--- src/rtl/l3_trace_dispatch_if.sv ---
`default_nettype none
// ============================================================================
// Module   : l3_trace_dispatch_if
// Brief    : Trace-in / command-out handshake bundle for l3_trace_dispatch.
// Revision : 1.0 - initial release
// ============================================================================
interface l3_trace_dispatch_if #(
    parameter int ADDR_W = 32,
    parameter int CNT_W  = 32
);
    logic              in_valid;
    logic              in_ready;
    logic [3:0]        in_op;
    logic [ADDR_W-1:0] in_addr;
    logic              out_valid;
    logic              out_ready;
    logic [3:0]        out_op;
    logic [ADDR_W-1:0] out_addr;
    logic [CNT_W-1:0]  out_seq;

    // Trace source and cache consumer side
    modport master (
        output in_valid, in_op, in_addr, out_ready,
        input  in_ready, out_valid, out_op, out_addr, out_seq
    );

    // Dispatcher side
    modport slave (
        input  in_valid, in_op, in_addr, out_ready,
        output in_ready, out_valid, out_op, out_addr, out_seq
    );
endinterface
`default_nettype wire

--- src/rtl/l3_trace_dispatch.sv ---
`default_nettype none
// ============================================================================
// Module   : l3_trace_dispatch
// Brief    : Trace FIFO that tags records with a sequence number, dispatches
//            cache ops 0-6 and turns ops 8/9 into in-order one-cycle pulses.
// Revision : 1.0 - initial release
// ============================================================================
module l3_trace_dispatch #(
    parameter int ADDR_W = 32,
    parameter int DEPTH  = 8,
    parameter int CNT_W  = 32
) (
    input  wire logic                     clk,
    input  wire logic                     rst,
    l3_trace_dispatch_if.slave            bus,
    output logic                          clear_pulse_o,
    output logic                          print_pulse_o,
    output logic [$clog2(DEPTH):0]        fifo_level_o,
    output logic [CNT_W-1:0]              cpu_count_o,
    output logic [CNT_W-1:0]              snoop_count_o,
    output logic [CNT_W-1:0]              illegal_count_o
);
    localparam int               PTR_W     = $clog2(DEPTH);
    localparam int               LVL_W     = PTR_W + 1;
    localparam logic [LVL_W-1:0] LVL_FULL  = LVL_W'(DEPTH);
    localparam logic [3:0]       OP_CLEAR  = 4'd8;
    localparam logic [3:0]       OP_PRINT  = 4'd9;
    localparam logic [3:0]       OP_MAXCMD = 4'd6;
    localparam logic [3:0]       OP_MAXCPU = 4'd2;

    logic [3:0]        op_mem   [DEPTH];
    logic [ADDR_W-1:0] addr_mem [DEPTH];
    logic [CNT_W-1:0]  seq_mem  [DEPTH];

    logic [PTR_W-1:0]  wr_ptr_q, rd_ptr_q;
    logic [LVL_W-1:0]  level_q, level_d;
    logic [CNT_W-1:0]  seq_q;
    logic [CNT_W-1:0]  cpu_cnt_q, snoop_cnt_q, ill_cnt_q;
    logic              clear_q, print_q;

    logic              w_accept, w_legal, w_push;
    logic              w_nonempty, w_head_cmd, w_head_ctl;
    logic              w_pop_cmd, w_pop;
    logic [3:0]        w_head_op;

    function automatic logic [CNT_W-1:0] sat_inc(input logic [CNT_W-1:0] v);
        return (v == {CNT_W{1'b1}}) ? v : v + 1'b1;
    endfunction

    assign bus.in_ready = (level_q != LVL_FULL);
    assign w_accept     = bus.in_valid && bus.in_ready;
    assign w_legal      = (bus.in_op <= OP_MAXCMD) || (bus.in_op == OP_CLEAR) ||
                          (bus.in_op == OP_PRINT);
    assign w_push       = w_accept && w_legal;

    // Only legal ops are stored, so a non-empty head is either a command or a control op
    assign w_head_op    = op_mem[rd_ptr_q];
    assign w_nonempty   = (level_q != '0);
    assign w_head_cmd   = w_nonempty && (w_head_op <= OP_MAXCMD);
    assign w_head_ctl   = w_nonempty && ((w_head_op == OP_CLEAR) || (w_head_op == OP_PRINT));
    assign w_pop_cmd    = w_head_cmd && bus.out_ready;
    assign w_pop        = w_pop_cmd || w_head_ctl;

    assign bus.out_valid = w_head_cmd;
    assign bus.out_op    = w_head_op;
    assign bus.out_addr  = addr_mem[rd_ptr_q];
    assign bus.out_seq   = seq_mem[rd_ptr_q];

    always_comb begin
        level_d = level_q;
        case ({w_push, w_pop})
            2'b10:   level_d = level_q + 1'b1;
            2'b01:   level_d = level_q - 1'b1;
            default: level_d = level_q;
        endcase
    end

    always_ff @(posedge clk) begin
        if (w_push) begin
            op_mem[wr_ptr_q]   <= bus.in_op;
            addr_mem[wr_ptr_q] <= bus.in_addr;
            seq_mem[wr_ptr_q]  <= seq_q;
        end
    end

    always_ff @(posedge clk or posedge rst) begin
        if (rst) begin
            wr_ptr_q    <= '0;
            rd_ptr_q    <= '0;
            level_q     <= '0;
            seq_q       <= '0;
            cpu_cnt_q   <= '0;
            snoop_cnt_q <= '0;
            ill_cnt_q   <= '0;
            clear_q     <= 1'b0;
            print_q     <= 1'b0;
        end else begin
            if (w_push)
                wr_ptr_q <= wr_ptr_q + 1'b1;
            if (w_pop)
                rd_ptr_q <= rd_ptr_q + 1'b1;
            level_q <= level_d;
            // Illegal ops still consume a sequence number
            if (w_accept)
                seq_q <= seq_q + 1'b1;
            if (w_accept && !w_legal)
                ill_cnt_q <= sat_inc(ill_cnt_q);
            if (w_pop_cmd && (w_head_op <= OP_MAXCPU))
                cpu_cnt_q <= sat_inc(cpu_cnt_q);
            else if (w_pop_cmd)
                snoop_cnt_q <= sat_inc(snoop_cnt_q);
            clear_q <= w_head_ctl && (w_head_op == OP_CLEAR);
            print_q <= w_head_ctl && (w_head_op == OP_PRINT);
        end
    end

    assign clear_pulse_o   = clear_q;
    assign print_pulse_o   = print_q;
    assign fifo_level_o    = level_q;
    assign cpu_count_o     = cpu_cnt_q;
    assign snoop_count_o   = snoop_cnt_q;
    assign illegal_count_o = ill_cnt_q;
endmodule
`default_nettype wire
--- src/flat_wrapper.sv ---
// flat-port wrapper written by rule: the top's interface ports become plain ports
module l3_trace_dispatch_flat 
#(
    parameter int ADDR_W = 32,
    parameter int DEPTH  = 8,
    parameter int CNT_W  = 32
)
  (clk, rst, clear_pulse_o, print_pulse_o, fifo_level_o, cpu_count_o, snoop_count_o, illegal_count_o, bus_in_valid, bus_in_op, bus_in_addr, bus_out_ready, bus_in_ready, bus_out_valid, bus_out_op, bus_out_addr, bus_out_seq);
  l3_trace_dispatch_if #(.ADDR_W(ADDR_W), .CNT_W(CNT_W)) bus_i ();
  input  wire logic clk;
  input  wire logic rst;
  output logic clear_pulse_o;
  output logic print_pulse_o;
  output logic [$clog2(DEPTH):0] fifo_level_o;
  output logic [CNT_W-1:0] cpu_count_o;
  output logic [CNT_W-1:0] snoop_count_o;
  output logic [CNT_W-1:0] illegal_count_o;
  input wire logic [$bits(bus_i.in_valid)-1:0] bus_in_valid;
  input wire logic [$bits(bus_i.in_op)-1:0] bus_in_op;
  input wire logic [$bits(bus_i.in_addr)-1:0] bus_in_addr;
  input wire logic [$bits(bus_i.out_ready)-1:0] bus_out_ready;
  output wire logic [$bits(bus_i.in_ready)-1:0] bus_in_ready;
  output wire logic [$bits(bus_i.out_valid)-1:0] bus_out_valid;
  output wire logic [$bits(bus_i.out_op)-1:0] bus_out_op;
  output wire logic [$bits(bus_i.out_addr)-1:0] bus_out_addr;
  output wire logic [$bits(bus_i.out_seq)-1:0] bus_out_seq;
  assign bus_i.in_valid = bus_in_valid;
  assign bus_i.in_op = bus_in_op;
  assign bus_i.in_addr = bus_in_addr;
  assign bus_i.out_ready = bus_out_ready;
  assign bus_in_ready = bus_i.in_ready;
  assign bus_out_valid = bus_i.out_valid;
  assign bus_out_op = bus_i.out_op;
  assign bus_out_addr = bus_i.out_addr;
  assign bus_out_seq = bus_i.out_seq;
  l3_trace_dispatch #(.ADDR_W(ADDR_W), .DEPTH(DEPTH), .CNT_W(CNT_W)) u_core (.clk(clk), .rst(rst), .bus(bus_i), .clear_pulse_o(clear_pulse_o), .print_pulse_o(print_pulse_o), .fifo_level_o(fifo_level_o), .cpu_count_o(cpu_count_o), .snoop_count_o(snoop_count_o), .illegal_count_o(illegal_count_o));
endmodule
--- config.mk ---
export PLATFORM = asap7
export DESIGN_NAME = l3_trace_dispatch_flat
export DESIGN_NICKNAME = d
export VERILOG_FILES = /design/src/rtl/l3_trace_dispatch_if.sv /design/src/rtl/l3_trace_dispatch.sv /design/src/flat_wrapper.sv
export SDC_FILE = /design/constraint.sdc
export NUM_CORES = 1
export LEC_CHECK = 0
export ABC_AREA = 1
export BUFFER_PORTS_ARGS = -buffer_cell BUFx2_ASAP7_75t_R
export CAP_MARGIN = 20
export CORE_MARGIN = 1
export CORE_UTILIZATION = 35
export CORNER = BC
export DETAILED_ROUTE_END_ITERATION = 10
export HOLD_SLACK_MARGIN = 2.0
export SLEW_MARGIN = 25
export SYNTH_ARGS = -nofsm -noshare
export SYNTH_HDL_FRONTEND = slang
export SYNTH_SLANG_ARGS = --single-unit
--- constraint.sdc ---
# times in ps, capacitances in fF
create_clock -name clk -period 702 [get_ports clk]
set_clock_uncertainty 15 [all_clocks]
set_input_delay 35.1 -clock clk [delete_from_list [all_inputs] [get_ports clk]]
set_output_delay 35.1 -clock clk [all_outputs]
set_load 2 [all_outputs]
**Word level (Yosys, flattened, before mapping)**

Memory sizes are Yosys's and may differ from the RTL's.
Index checks and enable logic that the tools add are counted.

- Flip-flop bits (word level): 140
- Bits in writable memories: 544
- Input port bits: 40
- Output and inout port bits: 172
- Word-level logic and storage cells: 59
- Memories kept: 3

Memory list:

| memory | words | width | rd ports | clocked after memory_dff | write ports | RTL line | text |
|---|---|---|---|---|---|---|---|
| u_core.addr_mem | 8 | 32 | 1 | 0 | 1 | l3_trace_dispatch.sv:32 | `logic [ADDR_W-1:0] addr_mem [DEPTH];` |
| u_core.seq_mem | 8 | 32 | 1 | 0 | 1 | l3_trace_dispatch.sv:33 | `logic [CNT_W-1:0] seq_mem [DEPTH];` |
| u_core.op_mem | 8 | 4 | 1 | 0 | 1 | l3_trace_dispatch.sv:31 | `logic [3:0] op_mem [DEPTH];` |

- Add/sub/neg operators: 8
- Magnitude comparators: 3
- Equality and inequality tests: 10
- Muxes and demuxes: 3
- Bitwise logic cells: 4
- Reductions and logical operators: 19

Operators with widths:

| operator | number |
|---|---|
| 32-bit by 1-bit adder with 32-bit output (second input constant) | 4 |
| 32-bit == test (second input constant) | 3 |
| 4-bit == test (second input constant) | 4 |
| 1-bit logical AND | 9 |
| 4-bit by 3-bit less-or-equal comparator with 1-bit output (second input constant) | 2 |
| 4-bit case mux with 2 select lines | 1 |
| 3-bit by 1-bit adder with 3-bit output (second input constant) | 2 |
| 4-bit by 1-bit adder with 4-bit output (second input constant) | 1 |
| 4-bit by 2-bit less-or-equal comparator with 1-bit output (second input constant) | 1 |
| 1-bit logical OR | 4 |
| 4-bit != test (second input constant) | 1 |
| 1-bit inverter | 4 |
| 2-bit AND reduction | 2 |
| 4-bit nonzero test | 1 |
| 4-bit by 1-bit subtractor with 4-bit output (second input constant) | 1 |
| 3-bit AND reduction | 1 |
| 2-bit by 1-bit == test with 1-bit output (second input constant) | 1 |
| 2-bit == test (second input constant) | 1 |
| 1-bit two-way mux | 2 |
| 2-bit nonzero test | 1 |
| 1-bit logical NOT | 1 |

**Longest topological paths before layout**

Gate-level depths: netlist (run 1).
An unclocked memory read counts as a cell.

- Depth after elaboration: 7
- Gate-level depth with buffers: 16

**Least setup slack after synthesis (run 1)**

No wires, ideal clock.

- Kind: register -> register
- From: register u_core.rd_ptr_q[0]
- To: register u_core.level_q[2], in the netlist u_core.fifo_level_o[2]
- Setup time: 15.0 ps
- Arrival time: 275.4 ps
- Data required time: 672.0 ps
- Slack: 396.5 ps
- Stages on the path, launching flop included: 16
- Clock period less this slack: 305.5 ps
- Cell sequence: DFFASRHQNx1 -> BUFx12f -> BUFx3 -> NAND2x1 -> OAI21x1 -> NOR3x1 -> NOR2x1 -> NAND2x1 -> NOR2x1 -> AOI21x1 -> NOR2x1 -> FAx1 -> NAND3x1 -> INVx1 -> OAI21x1 -> NAND2x1

- Word-level cells in the longest chain between the ends: 7
- Elaborated cells on any way between the ends: 13

RTL lines:

| element | RTL line | text |
|---|---|---|
| from (decl) | l3_trace_dispatch.sv:35 | `logic [PTR_W-1:0] wr_ptr_q, rd_ptr_q;` |
| from (signal assigned) | l3_trace_dispatch.sv:101 | `rd_ptr_q <= rd_ptr_q + 1'b1;` |
| memory 8 x 4 bit (*) | -- |  |
| via bus_out_op[3] | flat_wrapper.sv:24 | `output wire logic [$bits(bus_i.out_op)-1:0] bus_out_op;` |
| 4-bit by 3-bit less-or-equal comparator with 1-bit output / 4-bit == test (equally long branches) | l3_trace_dispatch.sv:59, l3_trace_dispatch.sv:60 |  |
| 1-bit logical AND / 1-bit logical OR (equally long branches) | l3_trace_dispatch.sv:59, l3_trace_dispatch.sv:60 |  |
| 1-bit logical AND (on tied branches) | l3_trace_dispatch.sv:61, l3_trace_dispatch.sv:60 |  |
| 1-bit logical OR (*) | l3_trace_dispatch.sv:62 | `assign w_pop = w_pop_cmd \|\| w_head_ctl;` |
| 2-bit by 1-bit == test with 1-bit output / 2-bit == test (equally long branches) | l3_trace_dispatch.sv:71 | `case ({w_push, w_pop})` |
| 4-bit case mux with 2 select lines / 2-bit nonzero test (equally long branches) | -- |  |
| to (signal assigned) | l3_trace_dispatch.sv:102 | `level_q <= level_d;` |
| to (decl) | l3_trace_dispatch.sv:36 | `logic [LVL_W-1:0] level_q, level_d;` |

The timed path passes the listed nets; every way through them passes the cells marked *.
A chain may end at the register's enable or synchronous reset.

**Worst setup path after layout (run 1)**

- From: register u_core.rd_ptr_q[0]
- To: output bus_out_addr[5]

- Word-level cells in the longest chain between the ends: 1

RTL lines:

| element | RTL line | text |
|---|---|---|
| memory 8 x 32 bit | -- |  |
| to (decl) | flat_wrapper.sv:25 | `output wire logic [$bits(bus_i.out_addr)-1:0] bus_out_addr;` |

No other way between the ends.

==> results of run 1 <==
## how the worst max path moves through the flow
stage / from / end / slack [ps] / cells after the start
2_1_floorplan: rst / u_core.clear_pulse_o / 390 / 1
3_3_place_gp: u_core.rd_ptr_q[0] / u_core.snoop_count_o[12] / 180 / 12
3_5_place_dp: u_core.rd_ptr_q[0] / u_core.snoop_count_o[12] / 179 / 12
4_1_cts: u_core.rd_ptr_q[0] / bus_out_addr[5] / 137 / 7
5_1_grt: u_core.rd_ptr_q[0] / bus_out_addr[5] / 122 / 9
6_report: u_core.rd_ptr_q[0] / bus_out_addr[5] / 146 / 9
## where the power goes
group | internal, mW | switching (mW) | leakage [nW] | total (mW)
combinational | 1.64 | 1.72 | 176 | 3.36
sequential | 2.42 | 0.339 | 99.9 | 2.76
clock | 0.605 | 0.551 | 15.7 | 1.16
## what timing repair did
action,4_1_cts,5_1_grt
setup buffers,0,0
hold buffers,208,1
endpoints found under the hold margin,332,1
## registers in the layout, indices dropped and copies added (netlist names)
| register | count |
|---|---|
| u_core.fifo_level_o | 4 |
| u_core.seq_mem | 256 |
| u_core.snoop_count_o | 32 |
| u_core.clear_pulse_o | 1 |
| u_core.rd_ptr_q | 3 |
| u_core.addr_mem | 256 |
| u_core.print_pulse_o | 1 |
| u_core.op_mem | 32 |
| u_core.seq_q | 32 |
| u_core.illegal_count_o | 32 |
| u_core.wr_ptr_q | 3 |
| u_core.cpu_count_o | 32 |
## per-stage QoR
stage | cell area [um2] | cells | setup WS, ps
after floorplan | 487 | 3887 | 390
after global placement | 497 | 4224 | 180
after detailed placement | 497 | 4226 | 179
after CTS | 530 | 4504 | 137
after global routing | 531 | 4509 | 122
final | 531 | 4509 | 146
## cell families (layout without fill, tap and decap cells)
group / count (synthesis) / after routing / share of synthesized area, %
flops: 684 / 684 / 44.0
compound gates: 1132 / 1132 / 24.4
other cells: 1 / 140 / 0.00909
fa+ha+maj: 1 / 1 / 0.0424
simple gates: 979 / 979 / 18.5
xor+xnor: 107 / 107 / 3.57
buf+inv: 844 / 1123 / 9.49
## layout by cell type (no fill, tap or decap), types with 4 or more instances in the layout
cell           n
AO21x1       540
OA211x2       14
TIEHIx1      140
AOI21x1       81
DFFASRHQNx1  140
AO221x1      114
AND5x1         5
BUFx12         6
BUFx8          7
AND4x1         9
NAND3x1       13
OR5x1          5
INVx3          5
OR4x1         12
NOR3x1        11
BUFx3         21
BUFx2        426
OA21x2       271
XOR2x2       102
AND2x2        35
AND3x1        72
NOR2x2         4
NAND2x1      264
NAND2x2       16
INVx1        584
BUFx6f        16
BUFx16f       38
NOR2x1       531
OA22x2        50
INVx2          4
OAI21x1       61
DFFHQNx1     544
## critical path, cell delays in order, from the launching register on
cell,delay (ps)
DFFASRHQNx1,121
INVx6,45
BUFx16f,37
BUFx16f,27
BUFx3,57
OA21x2,28
OA21x2,13
AO221x1,24
AO21x1,19
BUFx2,17
## layout make-up
class	instances	area share, %
sequential	684	39.9
clock inverter	12	0.395
inverter	591	4.91
tap	343	1.88
timing repair buffer	462	6.83
tie	140	1.15
clock buffer	58	2.80
multi-input combinational	2219	42.1
## layer usage
layer	GRT usage [%]	share of wire (%)
M7	0	0
M4	1.36	6.7
M2	20.0	43
M5	1.45	2.5
M3	16.5	48
M6	0	0
==> impl_metrics.toml, run 1 <==
[synth]
syn_area_um2 = 481
synth_common_cells = "INVx1 (586), DFFHQNx1 (544), AO21x1 (540)"
netlist.top_cell.by_area = "DFFHQNx1"
synth_cells = 3748
postSynthAreaPerCell_um2 = 0.128
netlist.area_leader.share_pct = 33.0
ys_seq_elements = 684
ys_top_cells_by_area = "DFFHQNx1 (33%), DFFASRHQNx1 (11%), AO21x1 (9.8%)"
ys_seq_area_share_pct = 44.0
synth_cell_types = 38
ys.warnings.count = 1
synth_flop_cell = "DFFHQNx1"
async_reset_ff_share_pct = 20.5
post-synth-top-count-cell = "INVx1"

[global_routing]
grt_usage_pct = 8.08
grt_pass1_wl_mm = 15.9
grt_remaining_overflow = 0
grt_pass1_vias = 28989
grt_start_max_net_pins = 129

[clocking]
cts_root_buf = "BUFx8"
clock_latency_ps = 78
clockBufferDepth = 3
htreeDepth = 2
cts_made_buffers = 38
cts_tree = "built"
clkSlewWorstSetupHoldPaths_ps = 16
cts.sinks = 684
cts_resized = 0

[setup_path]
crit_fanout = 43
regToRegEndpoint = "u_core.snoop_count_o[12]"
crit_arrival_ps = 506
reg2reg_slack_ps = 190
end_kind = "output pin"
r2r_start = "u_core.rd_ptr_q[2]"
ff2ff_path_depth = 12
crit_path_start_kind = "flop"
path_class = "flop to output pin"
critPathRequiredTime_ps = 652

[floorplan]
die_x_um = 39.1
start_util_pct = 35.1
die_area_um2 = 1530
row_count = 137
fp.coreArea_um2 = 1370
ios = 212
die_y_um = 39.1

[layout]
ff_latch_area_um2 = 212
layout-drive-gt1-share_pct = 24.9
final_util_pct = 38.7
diodes = 0
fillers = 6718
synthToLayoutAreaGrowth_pct = 10.4
multiInputGateArea_um2 = 224
nNetsFinal = 4177

[placed_design]
hpwlAfterDp_mm = 6.29
place.gp.congestion = 0.538
io_buffers = 211

[route]
routed_via_density = 7.15
post_drt_wl_per_cell_um = 2.33
via_count = 32228
first_pass_iters = 4
drt_iter0_drc = 628
wl_mm = 10.5
m2_length_mm = 4.49
drc = 0
wl_m4_um = 704
ant_nets = 0
wl_m3_mm = 5.06

[sta]
slew_headroom_pct = 36.4
tightestPinTransition_ps = 203
final_hold_viol_count = 0
period_share_pct = 79.3
fmax_mhz = 1800
finalSetupTns_ps = 0
drv_slew = 0
hold_slack_ps = 6.30
rsz0062_at_grt = "false"
fin_crit_ps = 556
final-setup-viol-count = 0

[hold_path]
hold_path.class = "input port to asynchronous set/reset pin"

[pwr]
p_leak_nw = 292
p_total_mw = 7.28
ir_drop_mv = 5.90
p_per_area_nw_per_um2 = 13700

[status]
outcome = "finished, final reports clean"

[flow_run]
drv_cap = 0
Power figures use the tool's default switching activity.
==> run 2, diff against run 1 <==
Clock period 702 ps to 451 ps, I/O delays scaled along.
==> impl_metrics.toml, run 2 (synthesis gave the netlist of run 1 again) <==
[status]
outcome = "finished, final reports clean"

[placed_design]
place.gp.congestion = 0.544
io_buffers = 211
hpwlAfterDp_mm = 6.57
place_ws_ps = 43.0
place_area_um2 = 500

[hold_path]
hold_depth = 8
worstHoldStart = "bus_in_valid"
hold_path.class = "input port to flop"
hold-path-endpoint = "u_core.seq_q[29]"

[sta]
final-setup-viol-count = 0
tightestPinTransition_ps = 209
fmax_mhz = 2410
period_share_pct = 91.9
final_hold_viol_count = 0
slew_headroom_pct = 34.7
drv_slew = 0
rsz0062_at_grt = "false"
hold_slack_ps = 8.71
setup_ws_ps = 36.4
finalSetupTns_ps = 0
fin_crit_ps = 415

[route]
ant_nets = 0
drc = 0
routed_via_density = 7.19
post_drt_wl_per_cell_um = 2.34
wl_mm = 10.7
first_pass_iters = 4
via_count = 32941
drt_iter0_drc = 747

[floorplan]
row_count = 137
ios = 212
die_y_um = 39.1
start_util_pct = 35.1
fp.coreArea_um2 = 1370
die_area_um2 = 1530
die_x_um = 39.1

[layout]
layout_commonest_cell = "INVx1"
multiInputGateArea_um2 = 224
fin_area_um2 = 538
final_cell_mix = "INVx1 (584), DFFHQNx1 (544), AO21x1 (540)"
ff_latch_area_um2 = 212
fillers = 6798
synthToLayoutAreaGrowth_pct = 11.8
layout-drive-gt1-share_pct = 26.1
nNetsFinal = 4246
top_regs = "u_core.addr_mem x256, u_core.seq_mem x256"
diodes = 0

[clocking]
htreeDepth = 2
clock_latency_ps = 80
cts_root_buf = "BUFx8"
cts_tree = "built"
cts_resized = 0
cts.sinks = 684
clockBufferDepth = 3
clkSlewWorstSetupHoldPaths_ps = 15
cts_made_buffers = 40

[flow_run]
drv_cap = 0

[setup_path]
critPathRequiredTime_ps = 413
r2r_start = "u_core.rd_ptr_q[0]"
crit_path_start_kind = "flop"
reg2reg_slack_ps = 45
ff2ff_path_depth = 14
crit_fanout = 85
regToRegEndpoint = "u_core.snoop_count_o[12]"
path_class = "flop to output pin"
crit_arrival_ps = 377
end_kind = "output pin"

[global_routing]
grt_pass1_vias = 29414
grt_usage_pct = 8.24
grt_start_max_net_pins = 129
grt_pass1_wl_mm = 16.2
grt_remaining_overflow = 0

[pwr]
p_per_area_nw_per_um2 = 21200
p_leak_nw = 299
ir_drop_mv = 7.13
-- run 2: changes by cell type in the layout (fill, tap and decap cells not counted), sizes merged --
| cell | previous run | this run |
|---|---|---|
| BUF | 520 | 586 |
| CKINVDC | 4 | 5 |
| INV | 599 | 602 |
-- run 2: timing repair --
| action | CTS | global route |
|---|---|---|
| endpoints found under the setup margin | 0 | 7 |
| hold endpoints to repair | 467 | 0 |
| setup buffers | 0 | 4 |
| hold buffers | 259 | 0 |
-- run 2: worst max path at each step --
stage	startpoint	end	depth (start not counted)
2_1_floorplan	u_core.rd_ptr_q[0]	u_core.fifo_level_o[2]	15
3_3_place_gp	u_core.rd_ptr_q[0]	u_core.snoop_count_o[12]	12
3_5_place_dp	u_core.rd_ptr_q[0]	u_core.snoop_count_o[12]	12
4_1_cts	u_core.rd_ptr_q[0]	bus_out_seq[28]	7
5_1_grt	u_core.rd_ptr_q[1]	bus_out_seq[2]	8
6_report	u_core.rd_ptr_q[0]	bus_out_seq[28]	8
-- run 2: power breakdown --
| group | internal (mW) | switching (mW) | total [mW] |
|---|---|---|---|
| logic | 2.53 | 2.72 | 5.25 |
| clock network | 0.986 | 0.896 | 1.88 |
| registers | 3.77 | 0.500 | 4.27 |
-- run 2: stage by stage --
step / power, mW / utilization [%] / cells
after CTS: 11.4 / 39.2 / 4575
after floorplan: 8.63 / - / 3887
final: 11.4 / 39.3 / 4579
after global placement: 9.46 / 36.5 / 4241
after global routing: 11.8 / 39.3 / 4579
after detailed placement: 9.47 / 36.5 / 4243
-- run 2: layout make-up --
class	instances	share of cell area [%]
Multi-Input combinational cell	2219	41.6
Clock buffer	57	2.85
Timing Repair Buffer	529	7.81
Sequential cell	684	39.4
Inverter	591	4.84
Tie cell	140	1.14
Tap cell	343	1.86
Clock inverter	16	0.539
-- run 2: layer usage --
| layer | track usage, % | wire [um] |
|---|---|---|
| M2 | 20.8 | 4640 |
| M5 | 1.52 | 257 |
| M4 | 1.34 | 743 |
| M6 | 0 | 0 |
| M7 | 0 | 0 |
| M3 | 16.5 | 5100 |
-- run 2: worst max-delay path, cell delays in order (launching register included) --
cell	delay, ps
DFFASRHQNx1	40
BUFx3	20
INVx6	17
BUFx6f	42
OA21x2	36
OA21x2	13
AO221x1	23
AO21x1	20
BUFx2	18
==> run 3, diff against run 2 <==
Clock period 451 ps to 510 ps, I/O delays scaled along.
==> impl_metrics.toml, run 3 (synthesis gave the netlist of run 1 again) <==
[setup_path]
path_class = "flop to flop"
crit_fanout = 94
crit_top_cell = "NOR2x1"
path_cells = "BUFx6f > NOR2x2 > INVx2 > NOR2x1 > NOR2x1 > NAND2x1 > NAND2x1 > AND3x2 > NOR2x2 > NAND2x2 > NOR2x1 > XOR2x2"
cpMaxStageDelayCell = "DFFASRHQNx1"
slowest_delay_ps = 57
crit_arrival_ps = 493
end_kind = "flop"
critPathRequiredTime_ps = 559
reg2reg_slack_ps = 67
crit_path_start_kind = "flop"

[clocking]
cts_root_buf = "BUFx8"
htreeDepth = 2
cts_tree = "built"
cts.sinks = 684
clock_latency_ps = 79
clkSlewWorstSetupHoldPaths_ps = 16
clockBufferDepth = 3
cts_resized = 0
cts_made_buffers = 39

[layout]
layout-drive-gt1-share_pct = 25.5
nNetsFinal = 4215
final_cell_mix = "INVx1 (584), DFFHQNx1 (544), AO21x1 (540)"
synthToLayoutAreaGrowth_pct = 11.0
final_util_pct = 39.0
diodes = 0
top_regs = "u_core.addr_mem x256, u_core.seq_mem x256"
layout_commonest_cell = "INVx1"

[sta]
final_hold_viol_count = 0
final-setup-viol-count = 0
drv_slew = 0
fmax_mhz = 2260
fin_crit_ps = 443
slew_headroom_pct = 35.4
finalSetupTns_ps = 0
rsz0062_at_grt = "false"
period_share_pct = 86.9
tightestPinTransition_ps = 207

[pwr]
p_per_area_nw_per_um2 = 18800
ir_drop_mv = 8.92
p_leak_nw = 296

[route]
m2_length_mm = 4.49
ant_nets = 0
wl_mm = 10.7
drt_iter0_drc = 693
first_pass_iters = 5
drc = 0
wl_m4_um = 762
wl_m3_mm = 5.16
post_drt_wl_per_cell_um = 2.35
via_count = 32693
routed_via_density = 7.19

[floorplan]
start_util_pct = 35.1
row_count = 137
fp.coreArea_um2 = 1370
die_x_um = 39.1
die_y_um = 39.1
die_area_um2 = 1530
ios = 212

[status]
outcome = "finished, final reports clean"

[global_routing]
grt_pass1_wl_mm = 16.1
grt_usage_pct = 8.19
grt_remaining_overflow = 0
grt_pass1_vias = 29389
grt_start_max_net_pins = 129

[placed_design]
io_buffers = 211
place.gp.congestion = 0.544
hpwlAfterDp_mm = 6.34

[hold_path]
hold_path.class = "input port to flop"

[flow_run]
drv_cap = 0
## run 3: cell types whose count changed in the layout (fill, tap and decap cells not counted), sizes merged
cell / delta
INV: -5
BUF: -26
CKINVDC: -3
## run 3: metal layers
metal,track usage [%],part of all wire (%),vias to the layer above
M2,20.1,42,18363
M6,0,0,0
M7,0,0,-
M1,-,-,12726
M3,16.6,48,1376
M5,1.66,2.7,0
M4,1.47,7.1,228
## run 3: final cells by class
| type | instances | area (um2) |
|---|---|---|
| clock inverter | 8 | 1.28 |
| sequential | 684 | 212 |
| tie | 140 | 6.12 |
| tap | 343 | 10.0 |
| fill | 6816 | 836 |
| clock buffer | 61 | 16.0 |
| multi-input combinational | 2219 | 224 |
| inverter | 591 | 26.1 |
| timing repair buffer | 499 | 39.1 |
## run 3: final timing paths
| kind | cells after the start | to | start |
|---|---|---|---|
| worst max register to register | 12 | u_core.snoop_count_o[12] | u_core.rd_ptr_q[0] |
| worst min-delay path | 6 | u_core.op_mem[3][1] | bus_in_op[1] |
| worst max-delay path | 12 | u_core.snoop_count_o[12] | u_core.rd_ptr_q[0] |
| max in group asynchronous | 8 | u_core.print_pulse_o | rst |
| min in group asynchronous | 8 | u_core.cpu_count_o[5] | rst |
| worst min register to register | 1 | u_core.cpu_count_o[31] | u_core.cpu_count_o[31] |
## run 3: metrics by stage
| stage | area, um2 | hold slack (ps) | instances | total power, mW | setup slack [ps] |
|---|---|---|---|---|---|
| 2_1_floorplan | 487 | 16.1 | 3887 | 7.63 | 205 |
| 3_3_place_gp | 499 | 23.6 | 4233 | 8.36 | 74.9 |
| 3_5_place_dp | 499 | 22.5 | 4233 | 8.38 | 71.3 |
| 5_1_grt | 534 | 3.93 | 4545 | 10.4 | 53.0 |
| 4_1_cts | 534 | 2.00 | 4543 | 10.1 | 72.8 |
| 6_report | 534 | 10.1 | 4545 | 10.0 | 66.9 |
## run 3: report_power, final
group	leakage, nW	internal, mW	switching [mW]
combinational	180	2.24	2.40
clock	16.5	0.888	0.757
sequential	99.9	3.33	0.440
## run 3: repair_timing
item                      CTS  global route
setup buffers               0             0
hold endpoints to repair  431             2
hold buffers              241             1
## run 3: worst max-delay path: cells and delay by family, from the launching register on
| family | cells | cell delay (ps) |
|---|---|---|
| AND/OR/NAND/NOR | 9 | 223 |
| buffers and inverters | 2 | 68 |
| flip-flops | 1 | 57 |
| XOR/XNOR | 1 | 28 |
